[src/rtl/tc_acc_buffer.sv]
// Per-lane tile accumulator behind tc_array: sums K-step partial-result vectors
// with saturation and parks each finished tile in a one-entry valid/ready output register.
module tc_acc_buffer #(
  parameter int unsigned TILE_M    = 4,
  parameter int unsigned DW_DATA   = 8,
  parameter int unsigned DW_ACC    = 20,
  parameter int unsigned MAX_KSTEP = 64,
  parameter int unsigned DW_CNT    = 7
) (
  input  logic                       clk,
  input  logic                       reset,
  input  logic [TILE_M*DW_DATA-1:0]  in_data,
  input  logic                       in_valid,
  input  logic                       in_last,
  output logic                       in_ready,
  output logic [TILE_M*DW_ACC-1:0]   out_data,
  output logic                       out_valid,
  input  logic                       out_ready,
  output logic [DW_CNT-1:0]          out_ksteps,
  output logic                       out_sat,
  output logic                       out_forced
);

  typedef logic [TILE_M-1:0][DW_ACC-1:0] acc_vec_t;

  localparam logic [DW_CNT-1:0] KMAX = DW_CNT'(MAX_KSTEP);

  acc_vec_t          acc_q, acc_d, sum;
  logic [DW_ACC:0]   wide [TILE_M];
  logic [TILE_M-1:0] lane_sat;
  logic [DW_CNT-1:0] kcnt_q, kcnt_d, kcnt_inc;
  logic              sat_q, sat_d;
  logic              beat_sat, accept, close;

  acc_vec_t          od_q, od_d;
  logic              ov_q, ov_d;
  logic [DW_CNT-1:0] ks_q, ks_d;
  logic              osat_q, osat_d;
  logic              ofrc_q, ofrc_d;

  // kcnt==0 marks a fresh tile, so stale accumulator contents are never summed in.
  always_comb begin
    for (int unsigned i = 0; i < TILE_M; i++) begin
      wide[i]     = (DW_ACC+1)'(in_data[i*DW_DATA +: DW_DATA])
                  + ((kcnt_q == '0) ? '0 : {1'b0, acc_q[i]});
      lane_sat[i] = wide[i][DW_ACC];
      sum[i]      = lane_sat[i] ? '1 : wide[i][DW_ACC-1:0];
    end
  end

  always_comb begin
    in_ready = ~ov_q | out_ready;
    accept   = in_valid & in_ready;
    beat_sat = |lane_sat;
    kcnt_inc = kcnt_q + DW_CNT'(1);
    close    = accept & (in_last | (kcnt_inc == KMAX));

    acc_d  = acc_q;
    kcnt_d = kcnt_q;
    sat_d  = sat_q;
    od_d   = od_q;
    ov_d   = ov_q;
    ks_d   = ks_q;
    osat_d = osat_q;
    ofrc_d = ofrc_q;

    if (ov_q & out_ready)
      ov_d = 1'b0;

    if (accept) begin
      if (close) begin
        acc_d  = '0;
        kcnt_d = '0;
        sat_d  = 1'b0;
        od_d   = sum;
        ov_d   = 1'b1;
        ks_d   = kcnt_inc;
        osat_d = sat_q | beat_sat;
        ofrc_d = ~in_last;
      end else begin
        acc_d  = sum;
        kcnt_d = kcnt_inc;
        sat_d  = sat_q | beat_sat;
      end
    end
  end

  always_ff @(posedge clk) begin
    if (reset) begin
      acc_q  <= '0;
      kcnt_q <= '0;
      sat_q  <= 1'b0;
      od_q   <= '0;
      ov_q   <= 1'b0;
      ks_q   <= '0;
      osat_q <= 1'b0;
      ofrc_q <= 1'b0;
    end else begin
      acc_q  <= acc_d;
      kcnt_q <= kcnt_d;
      sat_q  <= sat_d;
      od_q   <= od_d;
      ov_q   <= ov_d;
      ks_q   <= ks_d;
      osat_q <= osat_d;
      ofrc_q <= ofrc_d;
    end
  end

  assign out_data   = od_q;
  assign out_valid  = ov_q;
  assign out_ksteps = ks_q;
  assign out_sat    = osat_q;
  assign out_forced = ofrc_q;

endmodule
[config.mk]
export PLATFORM = ihp-sg13g2
export DESIGN_NAME = tc_acc_buffer
export DESIGN_NICKNAME = d
export VERILOG_FILES = /design/src/rtl/tc_acc_buffer.sv
export SDC_FILE = /design/constraint.sdc
export NUM_CORES = 1
export LEC_CHECK = 0
export CORE_ASPECT_RATIO = 0.7
export CORE_MARGIN = 22
export CORE_UTILIZATION = 55
export DETAILED_ROUTE_END_ITERATION = 8
export DONT_BUFFER_PORTS = 1
export GPL_TIMING_DRIVEN = 0
export PLACE_DENSITY = 0.76
export SYNTH_ARGS = -nofsm -noshare
export SYNTH_HDL_FRONTEND = slang
export SYNTH_SLANG_ARGS = --single-unit
[constraint.sdc]
create_clock -name clk -period 2.3 [get_ports clk]
set_clock_uncertainty 0.05 [all_clocks]
set_input_delay 0.69 -clock clk [delete_from_list [all_inputs] [get_ports clk]]
set_output_delay 0.69 -clock clk [all_outputs]
set_load 0.05 [all_outputs]
==> impl_metrics.tcl, run 1 <==
set metrics [dict create \
    run_status "complete, but fails checks" \
    violations "fanout limit" \
    vias 11850 \
    tritoncts "done" \
    rows 42 \
    metal2_length_um 25500 \
    synth_area_leaders "dfrbpq_1, o21ai_1, nor2_1" \
    fmax_mhz 438.3 \
    grtUsageTotal_pct 13.84 \
    clockBufferDepth 3 \
    synth-compound-area-share_pct 18.23 \
    crit_path_max_fanout 8 \
    fp.dieH_um 205.5 \
    antenna_cells 0 \
    viasPerCell 6.585 \
    firstDrtPassIters 8 \
    drv_fanout 1 \
    pwr_density_cell_mw_per_mm2 338.1 \
    yosysTopAreaCellShare_pct 42.57 \
    metal4WireLength_um 5294 \
    htree_levels 5 \
    end_kind "register" \
    yosysUniqueCellTypes 36 \
    wl_metal3_um 29280 \
    ys_seq_area_share_pct 42.57 \
    yosys.area.top_type "dfrbpq_1" \
    synth_commonest_cells "nor2_1, dfrbpq_1, o21ai_1" \
    first_global_vias 11140 \
    gp_congestion 0.5114 \
    final_area_mm2 0.02459 \
    crit_type "register to register" \
    tap_cells 0 \
    holdCritStartpoint "sat_q" \
    postCtsHoldBufs 0 \
    setup_slack_ns 0.01866 \
    drt_wl_total_um 60820 \
    cts_root_buf "buf_8" \
    grt_pass1_wl_um 86610 \
    drc_errors 0 \
    timing.slew.headroom_pct 80.65 \
    clk_pin_slew_ns 0.03 \
    crit_required_ns 2.51 \
    die_x_um 274.7 \
    synth_comb_area_leader "simple AND/OR/NAND/NOR gates" \
    ir_drop_uv 20320 \
    worstSetupStartpointType "register" \
    antenna_found_initial 0 \
    ys.flop_type "dfrbpq_1" \
    port_buffers 0 \
    synthXorXnorAreaFrac_pct 5.385 \
    p_leak_uw 0.8907 \
    cts_sinks 178 \
    place_ws_ns -1.191 \
    rr_worst_depth 16 \
    nets 1824 \
    start_util_pct 56.01 \
    cp.arrival_ns 2.49 \
    syn_to_final_growth_pct 20.03 \
    r2r-end "acc_q[6]" \
    synth_most_common_cell "nor2_1" \
    dp_hpwl_um 47360 \
    clk_latency_ns 0.38 \
    dpl_cell_area_mm2 0.02233 \
    drive_above_1_share_pct 9.839 \
    synth-seq-cells 178 \
    reg2reg_from "kcnt_q[0]" \
    maxCapViolations 0 \
    setup_viol 0 \
    wl_per_cell_um 33.81 \
    syn_area_mm2 0.02049 \
    min_period_ns 2.281 \
    netlist_instances 1451 \
    antenna_left 0 \
    fill_cells 1825 \
    r2r_slack_ns 0.02 \
    synth_simple_gate_area_share_pct 25.25 \
    fin_crit_sh_pct 99.19 \
    tightest_slew_ns 0.4852 \
    ys_warn_count 1 \
    setup_tns_ns 0 \
    num_io_pins 128 \
    drt-initial-drc-count 1052 \
    maxSlewViolCount 0 \
    cts-buffers-inserted 49 \
    syn_avg_cell_area_um2 14.12 \
    synth.area.mux_share_pct 0.6200 \
    overflow 0 \
    fin_hold_ws_ns 0.2619 \
    whs_path_depth 2 \
    die_area_mm2 0.05644 \
    min_path_type "register to register" \
    hold_viol 0 \
    hold_end "sat_q" \
    core_mm2 0.03658 \
    grt_max_degree 17 \
]
## how the worst max path moves through the flow
stage,start,endpoint,cells after the start
global placement,out_ready,out_ksteps[3],9
global route,acc_q[9],acc_q[0],16
detailed placement,kcnt_q[0],out_data[12],16
CTS,out_ready,out_data[4],11
floorplan,in_data[0],out_data[16],12
finish,kcnt_q[0],acc_q[6],16
## cells by family (layout without fill, tap and decap cells)
logic type,after synthesis,count (layout)
simple gates,608,608
compound gates,377,377
flops,178,178
xor+xnor,76,76
buf+inv,204,375
other cells,1,178
mux,7,7
## flip-flops by register name (all words and copies together) (netlist names)
register	flops
kcnt_q	7
out_valid	1
out_forced	1
sat_q	1
acc_q	80
out_ksteps	7
out_data	80
out_sat	1
## cell usage in the layout, fill, tap and decap left out, types with 4 or more instances in the layout
master    instances
buf_4            24
nand2_1         128
a21o_1           29
a21oi_1          99
tiehi           178
and3_1           15
buf_16           16
nand2_2           7
buf_2            51
a22oi_1          54
buf_8            53
or3_1             4
and2_1           40
nand2b_1         12
nor3_1           59
or2_1            14
dfrbpq_1        177
nor2b_1          14
o21ai_1         170
nor2_1          183
a21oi_2           6
nand3_1          57
and4_1            5
mux2_1            7
inv_1            71
nor3_2            4
or4_1             4
nand4_1          37
nor2_2            9
a221oi_1         18
nor4_1            6
xnor2_1          52
nand3b_1          5
xor2_1           24
buf_1           160
## routing by layer
layer	up-vias	track usage [%]	part of all wire, %
Metal3	717	24.51	48
Metal4	61	1.471	8.7
Metal1	5610	-	-
Metal2	5458	29.78	42
Metal5	-	0.2538	1.2
## power by group
group          switching, uW  internal, uW  total [uW]
logic                    449           208         658
registers                175          4320        4490
clock network           1080          2080        3170
total                   1710          6610        8310
## final cells by class
| cell class | count | area (um^2) | share of cell area [%] |
|---|---|---|---|
| buffer | 145 | 1350 | 5.490 |
| tie | 178 | 1292 | 5.253 |
| timing repair buffer | 110 | 1094 | 4.449 |
| clock inverter | 14 | 76.20 | 0.3099 |
| sequential | 178 | 8722 | 35.47 |
| inverter | 57 | 310.3 | 1.262 |
| multi-input combinational | 1068 | 10240 | 41.65 |
| clock buffer | 49 | 1504 | 6.117 |
## worst max-delay path, cell delays in order, from the launching register on
cell      delay, ns
dfrbpq_1       0.24
buf_4          0.13
buf_4          0.11
nor3_2         0.05
buf_8          0.09
buf_8          0.08
a21oi_1        0.13
xnor2_1        0.20
a21oi_1        0.09
a21o_1         0.17
buf_8          0.10
nand3_1        0.04
buf_2          0.11
buf_2          0.18
nand4_1        0.22
a22oi_1        0.13
inv_1          0.04
## repair_timing
item | CTS | global route
endpoints found under the setup margin | 170 | 128
resized for setup | 72 | 38
setup buffers | 15 | 18
pin swaps | 6 | 10
## metrics by stage
stage                     util, %  std cells  total power [uW]
after floorplan                 -       1628              4869
after global placement      59.52       1628              5049
after detailed placement    61.05       1705              5111
after CTS                   66.27       1782              8259
after global routing        67.23       1799              8509
final                       67.23       1799              8315
Note: power is estimated with default switching activity, not from simulation.
==> run 2: changes to the inputs <==
--- a/config.mk
+++ b/config.mk
@@ -5,13 +5,14 @@
 export SDC_FILE = /design/constraint.sdc
 export NUM_CORES = 1
 export LEC_CHECK = 0
+export ABC_CLOCK_PERIOD_IN_PS = 2840
 export CORE_ASPECT_RATIO = 0.7
 export CORE_MARGIN = 22
 export CORE_UTILIZATION = 55
 export DETAILED_ROUTE_END_ITERATION = 8
 export DONT_BUFFER_PORTS = 1
 export GPL_TIMING_DRIVEN = 0
-export PLACE_DENSITY = 0.76
+export PLACE_DENSITY = 0.73
 export SYNTH_ARGS = -nofsm -noshare
 export SYNTH_HDL_FRONTEND = slang
 export SYNTH_SLANG_ARGS = --single-unit
==> constraint.sdc (replaced) <==
create_clock -name clk -period 2.84 [get_ports clk]
set_clock_uncertainty 0.05 [all_clocks]
set_input_delay 0.852 -clock clk [delete_from_list [all_inputs] [get_ports clk]]
set_output_delay 0.852 -clock clk [all_outputs]
set_load 0.05 [all_outputs]
==> run 2 against run 1 <==
  * Clock power decreased by 20%
  * Non-clock buffer count down 26
  * Critical path type is now input pin to register
  * Worst setup slack improved by 0.097 ns
  * Global-route usage down 0.33 points
  * The flow still finishes with violations (fanout limit)
  * Critical endpoint is now out_data[2]
==> impl_metrics.tcl, run 2 (synthesis results as in run 1) <==
set metrics [dict create \
    whs_path_depth 2 \
    critPathMaxStageDelay_ns 0.31 \
    clockBufferDepth 3 \
    violations "fanout limit" \
    rsz0062_at_grt "no" \
    crit_required_ns 3.03 \
    min_period_ns 2.724 \
    gp_congestion 0.5224 \
    crit_path_max_fanout 8 \
    antenna_left 0 \
    fill_cells 1888 \
    rr_worst_depth 15 \
    postCtsHoldBufs 0 \
    setup_slack_ns 0.1157 \
    start_util_pct 56.01 \
    hold_end "sat_q" \
    core_mm2 0.03658 \
    firstDrtPassIters 5 \
    final_cell_mix "nor2_1, dfrbpq_1, tiehi, buf_1, o21ai_1" \
    place_ws_ns -0.6283 \
    fp.dieH_um 205.5 \
    htree_levels 5 \
    grt_max_degree 17 \
    clk_latency_ns 0.38 \
    tap_cells 0 \
    ir_drop_uv 5114 \
    r2r_slack_ns 0.12 \
    drc_errors 0 \
    min_path_type "register to register" \
    port_buffers 0 \
    rows 42 \
    end_kind "register" \
    dp_cells 1705 \
    syn_to_final_growth_pct 17.25 \
    drt_wl_total_um 59180 \
    layout.cells.most_common "nor2_1" \
    fmax_mhz 367.1 \
    run_status "complete, but fails checks" \
    instances_no_fill 1773 \
    hold_viol 0 \
    clk_pin_slew_ns 0.03 \
    cp.arrival_ns 2.91 \
    first_global_vias 11040 \
    drive_above_1_share_pct 6.712 \
    dp_hpwl_um 47100 \
    setup_viol 0 \
    grt_pass1_wl_um 84860 \
    die_x_um 274.7 \
    tightest_slew_ns 0.4863 \
    maxCapViolations 0 \
    worstSetupStartpointType "input pin" \
    drv_fanout 1 \
    cts-buffers-inserted 49 \
    fin_crit_sh_pct 95.92 \
    timing.slew.headroom_pct 80.61 \
    antenna_cells 0 \
    die_area_mm2 0.05644 \
    drt-initial-drc-count 962 \
    crit_chain "nand2b_2, and2_1, buf_1, nand2_1, buf_1, buf_1, buf_1, buf_1, nor2_1, nor3_1" \
    antenna_found_initial 0 \
    vias 11610 \
    wl_per_cell_um 33.38 \
    viasPerCell 6.549 \
    crit_type "input pin to register" \
    cts_root_buf "buf_8" \
    num_io_pins 128 \
    r2r-end "out_data[13]" \
    nets 1798 \
    maxSlewViolCount 0 \
    grtUsageTotal_pct 13.51 \
    reg2reg_from "kcnt_q[1]" \
    p_leak_uw 0.9040 \
    cts_sinks 178 \
    holdCritStartpoint "sat_q" \
    pwr_density_cell_mw_per_mm2 278.1 \
    slowest_stage "buf_1" \
    tritoncts "done" \
    cp_common_cell "buf_1" \
    overflow 0 \
]
[run 2: final cells by class]
type	count	area, um^2	share of cell area, %
Clock inverter	14	76.20	0.3172
Buffer	147	1314	5.469
Clock buffer	49	1504	6.262
Sequential cell	178	8720	36.30
Tie cell	178	1292	5.378
Timing Repair Buffer	82	645.9	2.689
Multi-Input combinational cell	1068	10160	42.29
Inverter	57	310.3	1.292
[run 2: worst max path at each step]
stage,from,end,slack (ns),depth (start not counted)
floorplan,in_data[0],out_data[16],0.45,12
global placement,out_ready,out_data[8],-0.14,9
detailed placement,kcnt_q[0],out_data[12],-0.63,16
CTS,out_ready,out_data[2],0.0005,10
global route,kcnt_q[1],acc_q[79],0.02,15
finish,out_ready,out_data[2],0.12,10
[run 2: critical path: cells and delay by family]
kind,cells,cell delay [ns]
simple gates,5,0.83
buf+inv,5,1.21
[run 2: where the power goes]
part | internal [uW] | switching [uW]
Combinational | 144 | 353
Sequential | 3500 | 140
Clock | 1690 | 860
Total | 5330 | 1350
[run 2: per-stage QoR]
step	instance area, um^2	utilization (%)	TNS [ns]	power [uW]	hold WS [ns]
4_1_cts	23960	65.49	0	6658	0.2515
3_5_place_dp	22330	61.05	-31.55	4136	0.2412
6_report	24020	65.67	0	6680	0.2551
3_3_place_gp	21770	59.52	-2.689	4088	0.2237
2_1_floorplan	21770	-	0	3943	0.2134
5_1_grt	24020	65.67	0	6826	0.2718
[run 2: what timing repair did]
item,4_1_cts,5_1_grt
endpoints found under the setup margin,59,68
pin swaps,1,3
resized for setup,14,9
setup buffers,1,4
[run 2: per-layer routing]
layer   wire (um)  part of all wire [%]  track usage, %  vias up
Metal1          -                     -               -     5559
Metal2      25360                    43           29.58     5378
Metal3      29270                    49           24.17      634
Metal4       4260                   7.2          0.7900       41
Metal5        293                  0.50          0.1027        -
